$ cat src/rtl/audio_arbiter_if.sv
// rtl/audio_arbiter_if.sv - music/effect request and tone-generator bus for the audio arbiter
interface audio_arbiter_if;
  logic [23:0] i_music_freq;
  logic [2:0]  i_sfx_req;
  logic        i_mute;
  logic [23:0] o_freq;
  logic        o_sfx_active;
  logic [1:0]  o_sfx_id;
  logic        o_done;

  // Arbiter side: consumes requests, drives the tone generator frequency
  modport slave (
    input  i_music_freq,
    input  i_sfx_req,
    input  i_mute,
    output o_freq,
    output o_sfx_active,
    output o_sfx_id,
    output o_done
  );

  // Game-logic side: issues requests, observes the arbiter
  modport master (
    output i_music_freq,
    output i_sfx_req,
    output i_mute,
    input  o_freq,
    input  o_sfx_active,
    input  o_sfx_id,
    input  o_done
  );
endinterface

$ cat src/rtl/audio_arbiter.sv
// rtl/audio_arbiter.sv - shares one tone generator between background music and prioritised effects
module audio_arbiter #(
  parameter int CLK_HZ  = 50_000_000,
  parameter int STEP_HZ = 64
) (
  input  logic            i_clk,
  input  logic            i_rst,
  audio_arbiter_if.slave  bus
);

  localparam int STEP_CYC = CLK_HZ / STEP_HZ;
  localparam int CW       = (STEP_CYC > 1) ? $clog2(STEP_CYC) : 1;

  localparam logic [0:0] S_IDLE = 1'b0;
  localparam logic [0:0] S_PLAY = 1'b1;

  // Effect ids double as priority: a larger id always wins
  localparam logic [1:0] ID_LASER = 2'd0;
  localparam logic [1:0] ID_EXPL  = 2'd1;
  localparam logic [1:0] ID_HIT   = 2'd2;
  localparam logic [1:0] ID_NONE  = 2'd3;

  logic [0:0]    r_state;
  logic [1:0]    r_id;
  logic [3:0]    r_step;
  logic [CW-1:0] r_cyc;
  logic [2:0]    r_pend;
  logic [23:0]   r_freq;
  logic          r_done;

  logic [0:0]    w_state_n;
  logic [1:0]    w_id_n;
  logic [3:0]    w_step_n;
  logic [CW-1:0] w_cyc_n;
  logic [2:0]    w_pend_n;
  logic [23:0]   w_freq_n;
  logic          w_done_n;
  logic [2:0]    w_cand;
  logic [2:0]    w_higher;
  logic          w_tick;
  logic          w_last;

  function automatic logic [23:0] f_tone(input logic [1:0] id, input logic [3:0] s);
    case (id)
      ID_LASER: f_tone = 24'd1600 - 24'd100 * {20'd0, s};
      ID_EXPL:  f_tone = 24'd200 - 24'd8 * {20'd0, s};
      ID_HIT:   f_tone = s[0] ? 24'd0 : 24'd440;
      default:  f_tone = 24'd0;
    endcase
  endfunction

  function automatic logic [3:0] f_last(input logic [1:0] id);
    case (id)
      ID_LASER: f_last = 4'd7;
      ID_EXPL:  f_last = 4'd15;
      ID_HIT:   f_last = 4'd11;
      default:  f_last = 4'd0;
    endcase
  endfunction

  function automatic logic [1:0] f_hi(input logic [2:0] mask);
    if (mask[2])      f_hi = ID_HIT;
    else if (mask[1]) f_hi = ID_EXPL;
    else              f_hi = ID_LASER;
  endfunction

  function automatic logic [2:0] f_bit(input logic [1:0] id);
    f_bit = 3'b001 << id;
  endfunction

  function automatic logic [2:0] f_above(input logic [1:0] id);
    case (id)
      ID_LASER: f_above = 3'b110;
      ID_EXPL:  f_above = 3'b100;
      default:  f_above = 3'b000;
    endcase
  endfunction

  assign w_tick   = (r_cyc == CW'(STEP_CYC - 1));
  assign w_last   = (r_step == f_last(r_id));
  assign w_higher = bus.i_sfx_req & f_above(r_id);

  // Next-state arbitration: start, preempt, restart, step advance and pending handoff
  always_comb begin
    w_state_n = r_state;
    w_id_n    = r_id;
    w_step_n  = r_step;
    w_cyc_n   = r_cyc;
    w_pend_n  = r_pend;
    w_done_n  = 1'b0;
    w_cand    = 3'b000;
    if (r_state == S_IDLE) begin
      w_cand = bus.i_sfx_req | r_pend;
      if (|w_cand) begin
        w_state_n = S_PLAY;
        w_id_n    = f_hi(w_cand);
        w_step_n  = 4'd0;
        w_cyc_n   = '0;
        w_pend_n  = w_cand & ~f_bit(f_hi(w_cand));
      end
    end else if (|w_higher) begin
      // Aborted effect is dropped entirely, even if re-requested in this cycle
      w_id_n    = f_hi(bus.i_sfx_req);
      w_step_n  = 4'd0;
      w_cyc_n   = '0;
      w_done_n  = 1'b1;
      w_pend_n  = (r_pend | bus.i_sfx_req) & ~f_bit(f_hi(bus.i_sfx_req)) & ~f_bit(r_id);
    end else if (bus.i_sfx_req[r_id]) begin
      w_step_n  = 4'd0;
      w_cyc_n   = '0;
      w_pend_n  = r_pend | (bus.i_sfx_req & ~f_bit(r_id));
    end else begin
      w_pend_n = r_pend | bus.i_sfx_req;
      if (!w_tick) begin
        w_cyc_n = r_cyc + CW'(1);
      end else if (!w_last) begin
        w_cyc_n  = '0;
        w_step_n = r_step + 4'd1;
      end else begin
        w_done_n = 1'b1;
        w_cyc_n  = '0;
        w_step_n = 4'd0;
        w_cand   = w_pend_n;
        if (|w_cand) begin
          w_id_n   = f_hi(w_cand);
          w_pend_n = w_cand & ~f_bit(f_hi(w_cand));
        end else begin
          w_state_n = S_IDLE;
        end
      end
    end
    if (bus.i_mute)
      w_freq_n = 24'd0;
    else if (w_state_n == S_PLAY)
      w_freq_n = f_tone(w_id_n, w_step_n);
    else
      w_freq_n = bus.i_music_freq;
  end

  // State and output registers; reset wins over every request
  always_ff @(posedge i_clk) begin
    if (i_rst) begin
      r_state <= S_IDLE;
      r_id    <= ID_LASER;
      r_step  <= 4'd0;
      r_cyc   <= '0;
      r_pend  <= 3'b000;
      r_freq  <= 24'd0;
      r_done  <= 1'b0;
    end else begin
      r_state <= w_state_n;
      r_id    <= w_id_n;
      r_step  <= w_step_n;
      r_cyc   <= w_cyc_n;
      r_pend  <= w_pend_n;
      r_freq  <= w_freq_n;
      r_done  <= w_done_n;
    end
  end

  assign bus.o_freq       = r_freq;
  assign bus.o_done       = r_done;
  assign bus.o_sfx_active = (r_state == S_PLAY);
  assign bus.o_sfx_id     = (r_state == S_PLAY) ? r_id : ID_NONE;

endmodule

$ cat src/flat_wrapper.sv
// flat-port wrapper written by rule: the top's interface ports become plain ports
module audio_arbiter_flat 
#(
  parameter int CLK_HZ  = 50_000_000,
  parameter int STEP_HZ = 64
)
  (i_clk, i_rst, bus_i_music_freq, bus_i_sfx_req, bus_i_mute, bus_o_freq, bus_o_sfx_active, bus_o_sfx_id, bus_o_done);
  audio_arbiter_if bus_i ();
  input  logic i_clk;
  input  logic i_rst;
  input wire logic [$bits(bus_i.i_music_freq)-1:0] bus_i_music_freq;
  input wire logic [$bits(bus_i.i_sfx_req)-1:0] bus_i_sfx_req;
  input wire logic [$bits(bus_i.i_mute)-1:0] bus_i_mute;
  output wire logic [$bits(bus_i.o_freq)-1:0] bus_o_freq;
  output wire logic [$bits(bus_i.o_sfx_active)-1:0] bus_o_sfx_active;
  output wire logic [$bits(bus_i.o_sfx_id)-1:0] bus_o_sfx_id;
  output wire logic [$bits(bus_i.o_done)-1:0] bus_o_done;
  assign bus_i.i_music_freq = bus_i_music_freq;
  assign bus_i.i_sfx_req = bus_i_sfx_req;
  assign bus_i.i_mute = bus_i_mute;
  assign bus_o_freq = bus_i.o_freq;
  assign bus_o_sfx_active = bus_i.o_sfx_active;
  assign bus_o_sfx_id = bus_i.o_sfx_id;
  assign bus_o_done = bus_i.o_done;
  audio_arbiter #(.CLK_HZ(CLK_HZ), .STEP_HZ(STEP_HZ)) u_core (.i_clk(i_clk), .i_rst(i_rst), .bus(bus_i));
endmodule
$ cat config.mk
export PLATFORM = ihp-sg13g2
export DESIGN_NAME = audio_arbiter_flat
export DESIGN_NICKNAME = d
export VERILOG_FILES = /design/src/rtl/audio_arbiter_if.sv /design/src/rtl/audio_arbiter.sv /design/src/flat_wrapper.sv
export SDC_FILE = /design/constraint.sdc
export NUM_CORES = 1
export LEC_CHECK = 0
export BUFFER_PORTS_ARGS = -buffer_cell sg13g2_buf_2
export CAP_MARGIN = 10
export CORE_MARGIN = 25
export CORE_UTILIZATION = 45
export DETAILED_ROUTE_END_ITERATION = 12
export HOLD_SLACK_MARGIN = 0.06
export PLACE_DENSITY = 0.68
export SLEW_MARGIN = 10
export SYNTH_ARGS = -nofsm -noshare
export SYNTH_HDL_FRONTEND = slang
export SYNTH_SLANG_ARGS = --single-unit
$ cat constraint.sdc
create_clock -name i_clk -period 2.28 [get_ports i_clk]
set_input_delay 0.228 -clock i_clk [delete_from_list [all_inputs] [get_ports i_clk]]
set_output_delay 0.228 -clock i_clk [all_outputs]
set_load 0.02 [all_outputs]
; Word-level counts from Yosys, hierarchy flattened
; Cells that the tools add are included.
[classes]
n_addsub = 4
multipliers = 1
magnitude_cmp = 1
n_eq_ne = 6
n_shift = 4
n_mux = 55
bitwise_logic = 13
n_reduce_logical = 7
[ops]
columns = cell, n
row1 = 20-bit two-way mux, 5
row2 = 24-bit case mux with 3 select lines, 1
row3 = 2-bit two-way mux, 18
row4 = 24-bit two-way mux, 1
row5 = 4-bit two-way mux, 6
row6 = 3-bit two-way mux, 7
row7 = 20-bit by 1-bit adder with 20-bit output (second input constant), 1
row8 = 20-bit equality test (second input constant), 1
row9 = 3-bit AND, 6
row10 = 1-bit two-way mux, 13
row11 = 3-bit NOT, 4
row12 = 4-bit case mux with 3 select lines, 1
row13 = 1-bit by 2-bit left shift with 3-bit output (first input constant), 4
row14 = 11-bit by 11-bit subtractor with 12-bit output (first input constant), 1
row15 = 5-bit by 4-bit multiplier with 9-bit output (first input constant), 1
row16 = 9-bit two-way mux, 1
row17 = 8-bit by 7-bit subtractor with 9-bit output (first input constant), 1
row18 = 3-bit bitwise OR, 2
row19 = 3-bit case mux with 2 select lines, 1
row20 = 3-bit OR reduction, 2
row21 = 4-bit by 1-bit adder with 4-bit output (second input constant), 1
row22 = 2-bit by 1-bit equality test with 1-bit output (second input constant), 2
row23 = 2-bit equality test (second input constant), 2
row24 = 4-bit equality test, 1
row25 = other kinds (6), 8
[word_totals]
register_bits = 55
output_inout_bits = 28
elab_cells = 98

; Longest topological paths before layout
; Gate-level depths: netlist of the first run.
[depth]
word_depth = 18
mapped_depth = 13
mapped_depth_nobuf = 9

; Worst setup path after synthesis of the first run
; OpenSTA, ideal clock, no wires.
[synth_timing]
path_kind = reg-to-reg
startpoint = register u_core.r_cyc[7]
endpoint = register u_core.r_freq[7], in the netlist u_core.bus.o_freq[7]
setup_time_ns = 0.128
t_arrival_ns = 1.681
required_ns = 2.152
setup_slack_ns = 0.471
path_stages_with_launch = 10
path_buffers = 1
path_cell_list = dfrbpq_1 -> nand4_1 -> nor4_2 -> nand3_1 -> or3_1 -> a221oi_1 -> buf_2 -> nand4_1 -> nand3b_1 -> o21ai_1
[synth_between]
elab_chain_len = 9
word_cells_on_any_way = 22
cone_classes = add/sub: 2 / mul: 1 / eq/ne: 3 / mux: 15 / reduce/logical: 1
[synth_rtl]
columns = element, line_no
row1 = from (decl), audio_arbiter.sv:26  ; logic [CW-1:0] r_cyc;
row2 = from (signal assigned), audio_arbiter.sv:154  ; r_cyc <= w_cyc_n;
row3 = 20-bit equality test *, audio_arbiter.sv:79  ; assign w_tick = (r_cyc == CW'(STEP_CYC - 1));
row4 = 4-bit two-way mux, audio_arbiter.sv:114  ; if (!w_tick) begin
row5 = 4-bit two-way mux, audio_arbiter.sv:108  ; end else if (bus.i_sfx_req[r_id]) begin
row6 = 4-bit two-way mux, audio_arbiter.sv:101  ; end else if (|w_higher) begin
row7 = 4-bit two-way mux, audio_arbiter.sv:92  ; if (r_state == S_IDLE) begin
row8 = 5-bit by 4-bit multiplier with 9-bit output, audio_arbiter.sv:45  ; ID_LASER: f_tone = 24'd1600 - 24'd100 * {20'd0, s};
row9 = 11-bit by 11-bit subtractor with 12-bit output, audio_arbiter.sv:45
row10 = 24-bit case mux with 3 select lines, audio_arbiter.sv:44  ; case (id)
row11 = 24-bit two-way mux *, audio_arbiter.sv:134  ; else if (w_state_n == S_PLAY)
row12 = to (signal assigned), audio_arbiter.sv:156  ; r_freq <= w_freq_n;
row13 = to (decl), audio_arbiter.sv:28  ; logic [23:0] r_freq;
; Every way passes the cells marked *; elsewhere a longest branch is shown, timed or not.
; A chain may end at the register's enable or synchronous reset.

; Worst setup path after layout of the first run
[layout_timing]
startpoint = register u_core.r_step[1]
endpoint = register u_core.r_freq[3], in the netlist u_core.bus.o_freq[3]
[layout_between]
elab_chain_len = 10
word_cells_on_any_way = 27
cone_classes = add/sub: 3 / mul: 1 / eq/ne: 3 / mux: 19 / reduce/logical: 1
[layout_rtl]
columns = element, line_no
row1 = from (decl), audio_arbiter.sv:25  ; logic [3:0] r_step;
row2 = from (signal assigned), audio_arbiter.sv:153  ; r_step <= w_step_n;
row3 = 4-bit by 1-bit adder with 4-bit output / 4-bit equality test (equally long branches), "audio_arbiter.sv:118, audio_arbiter.sv:80"
row4 = 4-bit two-way mux, audio_arbiter.sv:116  ; end else if (!w_last) begin
row5 = 4-bit two-way mux, audio_arbiter.sv:114
row6 = 4-bit two-way mux, audio_arbiter.sv:108
row7 = 4-bit two-way mux, audio_arbiter.sv:101
row8 = 4-bit two-way mux, audio_arbiter.sv:92
row9 = 5-bit by 4-bit multiplier with 9-bit output, audio_arbiter.sv:45
row10 = 11-bit by 11-bit subtractor with 12-bit output, audio_arbiter.sv:45
row11 = 24-bit case mux with 3 select lines, audio_arbiter.sv:44
row12 = 24-bit two-way mux *, audio_arbiter.sv:134
; Marked as above.

==> impl_metrics.ini, run 1 <==
[run_status]
outcome = complete, no violations

[clock_tree]
cts_hold_buf = 0
clk_latency_ns = 0.23
cts.root.buffer_cell = buf_4
cts_tree = built
path_clk_slew_ns = 0.05
cts_resized = 0
cts_made_buffers = 9
clock_sinks = 55
cts_buffer_depth = 2
htreeDepth = 3
postCtsSetupBuffers = 0

[setup_path]
critical-path-top-delay-family = compound AO/OA/AOI/OAI gates
crit_slowest_cell = a221oi_1
worstPathCellList = nand2_1, nor2_1, a221oi_1, nor2_1, a221oi_1, buf_1, buf_1, and3_1, o21ai_1, nand3_1, nor2b_1
crit_buf_inv = 2
crit_arrival_ns = 2.08
cp_max_fo = 8
critical_path_class = flop to flop
start_kind = flop
cp.required_ns = 2.39
max_stage_delay_ns = 0.34
end_kind = flop

[die]
die_y_um = 160
die_w_um = 160
core_area_sq_mm = 0.0116
io_pins = 58
dieArea_sq_mm = 0.0257
fp-row-count = 28
taps = 0
start_util_pct = 47.2

[power]
peakVddDrop_mv = 5.70
p_per_area_mw_per_mm2 = 278
switching_share_pct = 16.4
p_switching_mw = 0.299
power_leakage_nw = 333
seq_power_share_pct = 72.9
cellInternalPower_mw = 1.52
clock_power_share_pct = 19.2
p_comb_share_pct = 8.0

[placed_design]
gp_congestion = 0.554
dp_slack_ns = 0.330
hpwl_um = 8150
port_buffers = 57

[cells_and_area]
final_core_util_pct = 56.4
diodes = 0
layout_common_cells = nor2_1, buf_2, dfrbpq_1, tiehi, o21ai_1
layout_commonest_cell = nor2_1
nets = 514
synthToLayoutAreaGrowth_pct = 19.7
layout-drive-gt1-share_pct = 14.7

[global_route]
grt_max_degree = 9
grt_pass1_wl_um = 16500
grtUsageTotal_pct = 5.42
antenna_found_initial = 0
grt_pass1_vias = 2752
gr-total-overflow = 0

[drt]
via_count = 2725
dr.pass1.iters = 4
routedWlPerCell_um = 21.1
routed_wl_um = 10200
drtIter0Drc = 155
ant_nets = 0
viasPerCell = 5.64
drc_errors = 0

[timing]
timing.final.crit_period_ns = 1.97
setup_ws_ns = 0.306
slew_violations = 0
slew_headroom_pct = 83.5
tightest_slew_ns = 0.414
period_share_pct = 86.6
skew_ns = 0.00567
rsz0062_at_grt = false
setup_tns_ns = 0
hold_viol_final = 0
finalSetupViolations = 0
fmax_mhz = 507
drv_fanout = 0

[synthesis]
ys_warn_count = 1
synth_seq_area_share_pct = 49.1
netlist_area_sq_mm = 0.00549
syn_area_per_cell_sq_um = 15.4
ys_ff_latch = 55
syn_inst = 356
netlist-cell-type-count = 31

[min_path]
min_path_type = primary input to flop

[run]
maxCapViolations = 0
==> cell families after synthesis <==
kind of cell / count (synthesis) / share of synthesized area [%]
and+or+nand+nor: 186 / 30.4
AOI/OAI and AO/OA: 67 / 12.3
DFF: 55 / 49.1
buffers and inverters: 32 / 3.97
xor gates and xnor gates: 13 / 3.44
muxes: 2 / 0.661
other: 1 / 0.132
==> per-layer routing <==
layer	GRT usage, %	wire length, um	up-vias
Metal1	-	-	1464
Metal2	13.0	5050	1212
Metal3	9.13	4930	49
Metal4	0	219	0
Metal5	0	0	-
==> synthesized netlist by cell type <==
cell type / instances / area [sq um]
a21o_1: 6 / 76.2
a21oi_1: 21 / 191
a221oi_1: 7 / 102
a22oi_1: 5 / 54.2
and2_1: 21 / 191
and3_1: 5 / 63.5
and4_1: 4 / 58.1
buf_1: 14 / 102
buf_2: 5 / 45.4
dfrbpq_1: 55 / 2690
inv_1: 13 / 70.8
mux2_1: 2 / 36.3
nand2_1: 21 / 152
nand2b_1: 10 / 90.7
nand3_1: 13 / 118
nand3b_1: 4 / 50.8
nand4_1: 10 / 109
nor2_1: 58 / 421
nor2_2: 1 / 10.9
nor2b_1: 5 / 45.4
nor3_1: 15 / 136
nor4_1: 4 / 43.5
nor4_2: 2 / 43.5
o21ai_1: 28 / 254
or2_1: 9 / 81.6
or2_2: 1 / 10.9
or3_1: 2 / 25.4
or3_2: 1 / 14.5
tiehi: 1 / 7.26
xnor2_1: 5 / 72.6
xor2_1: 8 / 116
==> sequential cells by signal (all words and copies together) (netlist names) <==
signal / cells
u_core.r_id: 2
u_core.r_cyc: 20
u_core.r_pend: 3
u_core.bus.o_freq: 24
u_core.r_step: 4
u_core.bus.o_sfx_active: 1
u_core.bus.o_done: 1
==> power groups by stage <==
stage	logic [mW]	registers, mW	clock network [mW]
6_report	0.145	1.33	0.350
4_1_cts	0.144	1.33	0.364
3_3_place_gp	0.143	1.35	0
2_1_floorplan	0.0875	1.35	0
3_5_place_dp	0.144	1.35	0
5_1_grt	0.163	1.33	0.402
==> final cells by class <==
type	instances	area [sq um]
Timing Repair Buffer	82	699
Clock inverter	1	5.44
Tie cell	55	399
Fill cell	695	5070
Multi-Input combinational cell	268	2570
Sequential cell	55	2690
Clock buffer	9	131
Inverter	13	70.8
==> worst reg2reg max path, delay by kind of cell (launching register included) <==
family	cells	stage delay, ns
AO/OA/AOI/OAI	3	0.64
AND/OR/NAND/NOR	6	0.63
buffers and inverters	2	0.33
flip-flops	1	0.24
==> path summary, 6_finish.rpt <==
| check | endpoint | slack [ns] | startpoint | depth (start not counted) |
|---|---|---|---|---|
| setup / recovery | u_core.bus.o_freq[3]$_SDFF_PP0_ | 0.31 | u_core.r_step[1]$_SDFF_PP0_ | 11 |
| hold / removal | u_core.bus.o_freq[20]$_SDFF_PP0_ | 0.14 | bus_i_music_freq[20] | 2 |
| setup reg to reg | u_core.bus.o_freq[3]$_SDFF_PP0_ | 0.31 | u_core.r_step[1]$_SDFF_PP0_ | 11 |
| hold reg to reg | u_core.r_pend[2]$_SDFFE_PP0P_ | 0.33 | u_core.r_pend[2]$_SDFFE_PP0P_ | 2 |
==> through the flow <==
step	power (mW)	instances	cell area, sq um	hold slack [ns]
2_1_floorplan	1.44	410	5880	0.292
3_3_place_gp	1.49	473	6430	0.312
4_1_cts	1.84	483	6570	0.131
3_5_place_dp	1.49	473	6430	0.316
6_report	1.82	483	6570	0.141
5_1_grt	1.89	483	6570	0.116
(Power assumes the default switching activity.)
==> run 2: changes to the inputs <==
--- a/config.mk
+++ b/config.mk
@@ -11,7 +11,7 @@
 export CORE_UTILIZATION = 45
 export DETAILED_ROUTE_END_ITERATION = 12
 export HOLD_SLACK_MARGIN = 0.06
-export PLACE_DENSITY = 0.68
+export PLACE_DENSITY = 0.71
 export SLEW_MARGIN = 10
 export SYNTH_ARGS = -nofsm -noshare
 export SYNTH_HDL_FRONTEND = slang
==> run 2 against run 1 <==
Register-to-register slack lost 0.07 ns. Fmax shrank 3.2%. Critical path depth shrank 1. Clock skew grew 0.0028 ns. Worst hold slack lost 0.0043 ns. Die area is the same. Largest cell class unchanged. Largest power group unchanged.
==> impl_metrics.ini, run 2 (synthesized netlist as in run 1, its figures left out) <==
[die]
die_w_um = 160
io_pins = 58
core_area_sq_mm = 0.0116
dieArea_sq_mm = 0.0257
die_y_um = 160
taps = 0
start_util_pct = 47.2
fp-row-count = 28

[setup_path]
critical-path-top-delay-family = compound AO/OA/AOI/OAI gates
critical_path_class = flop to flop
r2r-start = u_core.r_step[3]$_SDFF_PP0_
crit_arrival_ns = 2.15
critPathLaunch = u_core.r_step[3]$_SDFF_PP0_
worstPathCellList = nand2b_1, o21ai_1, a221oi_1, nor2_1, a221oi_1, buf_1, nand2_1, a21o_1, nand3_1, nor2b_1
cp_max_fo = 7
crit_top_cell = a221oi_1
end_kind = flop
crit_buf_inv = 1
cp.required_ns = 2.39
max_stage_delay_ns = 0.39
start_kind = flop
crit_slowest_cell = a221oi_1

[timing]
setup_tns_ns = 0
rsz0062_at_grt = false
hold_viol_final = 0
finalSetupViolations = 0
slew_violations = 0
timing.final.crit_period_ns = 2.04
slew_headroom_pct = 82.2
setup_ws_ns = 0.240
drv_fanout = 0
fmax_mhz = 490
period_share_pct = 89.5
skew_ns = 0.00849
tightest_slew_ns = 0.445

[cells_and_area]
layout_commonest_cell = nor2_1
layout_common_cells = nor2_1, buf_2, dfrbpq_1, tiehi, o21ai_1
layout-drive-gt1-share_pct = 14.6
final_core_util_pct = 56.6
final_cells = 485
nets = 516
synthToLayoutAreaGrowth_pct = 19.9
diodes = 0
largest_register_ff_count = 24

[clock_tree]
cts.root.buffer_cell = buf_4
clock_sinks = 55
cts_resized = 0
cts_tree = built
path_clk_slew_ns = 0.06
clk_latency_ns = 0.24
htreeDepth = 3
cts_made_buffers = 9
cts_hold_buf = 0
cts_buffer_depth = 2
postCtsSetupBuffers = 0

[drt]
routedWlPerCell_um = 21.8
drtIter0Drc = 123
route.metal4.wl_um = 289
via_count = 2725
wl_metal2_um = 5610
routed_wl_um = 10600
ant_nets = 0
dr.max_layer_used = Metal4
drc_errors = 0
viasPerCell = 5.62
dr_wl_metal3_um = 4670
dr.pass1.iters = 4

[power]
total_power_mw = 1.83
p_per_area_mw_per_mm2 = 277
power_leakage_nw = 334
peakVddDrop_mv = 8.20

[placed_design]
place_inst = 475
gp_congestion = 0.546
port_buffers = 57
hpwl_um = 8410
dp_slack_ns = 0.308

[global_route]
grt_pass1_wl_um = 17300
grt_pass1_vias = 2725
grtUsageTotal_pct = 5.75
grt_max_degree = 9
gr-total-overflow = 0
antenna_found_initial = 0

[min_path]
min_path_type = primary input to flop
hp-start = i_rst

[run]
maxCapViolations = 0

[run_status]
outcome = complete, no violations
-- run 2: metrics by stage --
| step | area, sq um | hold WS, ns |
|---|---|---|
| 2_1_floorplan | 5880 | 0.292 |
| 3_3_place_gp | 6440 | 0.310 |
| 3_5_place_dp | 6440 | 0.317 |
| 4_1_cts | 6580 | 0.123 |
| 5_1_grt | 6580 | 0.107 |
| 6_report | 6580 | 0.137 |
-- run 2: final timing paths --
kind / end / slack (ns) / cells past startpoint
setup / recovery: u_core.bus.o_freq[3]$_SDFF_PP0_ / 0.24 / 10
hold reg to reg: u_core.r_pend[0]$_SDFFE_PP0P_ / 0.33 / 2
setup reg to reg: u_core.bus.o_freq[3]$_SDFF_PP0_ / 0.24 / 10
hold / removal: u_core.r_step[0]$_SDFF_PP0_ / 0.14 / 2
-- run 2: final cells by class --
class / count / area [sq um]
inverters: 13 / 70.8
tie cells: 55 / 399
flip-flops and latches: 55 / 2690
repair buffers: 84 / 713
multi-input cells: 268 / 2570
clock buffers: 9 / 131
clock inverters: 1 / 5.44
fillers: 688 / 5050
-- run 2: power breakdown --
part           internal [mW]  switching [mW]  total, mW
sequential              1.32         0.00649       1.33
combinational         0.0556          0.0902      0.146
clock                  0.147           0.204      0.351
-- run 2: metal layers --
metal,global-route usage [%],up-vias
Metal5,0,-
Metal1,-,1469
Metal4,0,0
Metal2,14.9,1197
Metal3,8.79,59
==> run 3: changes to the inputs <==
--- a/config.mk
+++ b/config.mk
@@ -11,7 +11,7 @@
 export CORE_UTILIZATION = 45
 export DETAILED_ROUTE_END_ITERATION = 12
 export HOLD_SLACK_MARGIN = 0.06
-export PLACE_DENSITY = 0.71
+export PLACE_DENSITY_LB_ADDON = 0.12
 export SLEW_MARGIN = 10
 export SYNTH_ARGS = -nofsm -noshare
 export SYNTH_HDL_FRONTEND = slang
==> run 3 against run 2 <==
Via count decreased by 2.2%. Critical path depth unchanged. Sequential cell count did not move. Largest cell class unchanged. Global-route usage down 0.13 points. Fmax is 1.9% higher. Combinational power about the same. Register-to-register slack better by 0.04 ns. Sequential power about the same. Largest power group unchanged. Sequential share of layout area barely moved. Non-clock buffer count stayed put. Count of clock-buffer cells in the layout stayed put. Core utilization increased by 0.062 points.
==> impl_metrics.ini, run 3 (synthesized netlist as in run 1, its figures left out) <==
[run_status]
outcome = complete, no violations

[setup_path]
critical_path_class = flop to flop
end_kind = flop
cp_max_fo = 8
r2r-start = u_core.r_cyc[7]$_SDFFE_PP0P_
reg2reg_slack_ns = 0.28
start_kind = flop
worstRegToRegCells = 10
rr_endpoint = u_core.bus.o_freq[9]$_SDFF_PP0_
critPathLaunch = u_core.r_cyc[7]$_SDFFE_PP0P_
crit_arrival_ns = 2.10
cp.required_ns = 2.38
critPathCapture = u_core.bus.o_freq[9]$_SDFF_PP0_

[timing]
period_share_pct = 87.8
hold_viol_final = 0
skew_ns = 0.00413
fmax_mhz = 500
tightest_slew_ns = 0.515
finalSetupViolations = 0
drv_fanout = 0
rsz0062_at_grt = false
setup_tns_ns = 0
slew_violations = 0
slew_headroom_pct = 79.4
timing.final.crit_period_ns = 2.00
setup_ws_ns = 0.278

[die]
core_area_sq_mm = 0.0116
dieArea_sq_mm = 0.0257
start_util_pct = 47.2
die_y_um = 160
io_pins = 58
die_w_um = 160
taps = 0
fp-row-count = 28

[clock_tree]
htreeDepth = 3
cts_buffer_depth = 2
cts_tree = built
cts_hold_buf = 0
path_clk_slew_ns = 0.05
cts.root.buffer_cell = buf_4
clk_latency_ns = 0.24
clock_sinks = 55
cts_made_buffers = 9

[global_route]
grt_max_degree = 9
grt_pass1_wl_um = 16900
antenna_found_initial = 0
grt_pass1_vias = 2757
grtUsageTotal_pct = 5.62
gr-total-overflow = 0

[placed_design]
gp_congestion = 0.551
place_inst = 473
hpwl_um = 8070
dp_slack_ns = 0.243
port_buffers = 57

[drt]
ant_nets = 0
routedWlPerCell_um = 21.1
drtIter0Drc = 80
dr.pass1.iters = 4
viasPerCell = 5.50
drc_errors = 0
via_count = 2666
routed_wl_um = 10200

[cells_and_area]
layout_common_cells = nor2_1, buf_2, dfrbpq_1, tiehi, o21ai_1
diodes = 0
largest_register_ff_count = 24
multiInputGateArea_sq_mm = 0.00257
num-fill-cells = 671
layout-drive-gt1-share_pct = 14.8
nets = 516
final_cells = 485
seq_area_sq_mm = 0.00269
synthToLayoutAreaGrowth_pct = 20.1
layout_commonest_cell = nor2_1
final_core_util_pct = 56.6

[run]
maxCapViolations = 0

[power]
power_leakage_nw = 336
p_per_area_mw_per_mm2 = 277
peakVddDrop_mv = 3.47

[min_path]
min_path_type = primary input to flop
[run 3: final cells by class]
cell class,count,area share [%]
sequential,55,40.9
timing repair buffer,84,10.9
clock inverter,1,0.0826
inverter,13,1.07
clock buffer,9,1.98
multi-input combinational,268,39.0
tie,55,6.06
[run 3: metrics by stage]
step / hold slack (ns) / total power [mW] / area (sq um)
2_1_floorplan: 0.292 / 1.44 / 5880
3_3_place_gp: 0.306 / 1.49 / 6430
3_5_place_dp: 0.314 / 1.49 / 6430
4_1_cts: 0.119 / 1.84 / 6570
5_1_grt: 0.106 / 1.90 / 6590
6_report: 0.135 / 1.83 / 6590
[run 3: repair_timing]
item                                    CTS  global route
resized for setup                         0             0
endpoints found under the setup margin    0             1
setup buffers                             0             2
[run 3: how the worst min path moves through the flow]
stage	from	depth (start not counted)	end
after floorplan	u_core.r_pend[2]$_SDFFE_PP0P_	2	u_core.r_pend[2]$_SDFFE_PP0P_
after global placement	u_core.r_pend[2]$_SDFFE_PP0P_	2	u_core.r_pend[2]$_SDFFE_PP0P_
after detailed placement	u_core.r_pend[2]$_SDFFE_PP0P_	2	u_core.r_pend[2]$_SDFFE_PP0P_
after CTS	bus_i_music_freq[20]	2	u_core.bus.o_freq[20]$_SDFF_PP0_
after global routing	bus_i_music_freq[22]	2	u_core.bus.o_freq[22]$_SDFF_PP0_
final	bus_i_music_freq[20]	2	u_core.bus.o_freq[20]$_SDFF_PP0_
[run 3: metal layers]
layer / routed length (um) / vias to the layer above / global-route usage [%]
Metal1: - / 1468 / -
Metal2: 5110 / 1167 / 13.1
Metal3: 5010 / 31 / 9.75
Metal4: 123 / 0 / 0
Metal5: 0 / - / 0
[run 3: where the power goes]
part / switching (mW) / internal [mW] / total, mW
Combinational: 0.0908 / 0.0549 / 0.146
Sequential: 0.00601 / 1.32 / 1.33
Clock: 0.206 / 0.147 / 0.353
Total: 0.302 / 1.52 / 1.83
[run 3: worst max-delay path: stages, from the launching register on]
cell	delay, ns
dfrbpq_1	0.23
nand4_1	0.22
nor4_2	0.18
and3_1	0.20
nand2_1	0.07
a221oi_1	0.44
buf_1	0.22
nor2_1	0.06
o21ai_1	0.08
a22oi_1	0.08
o21ai_1	0.09
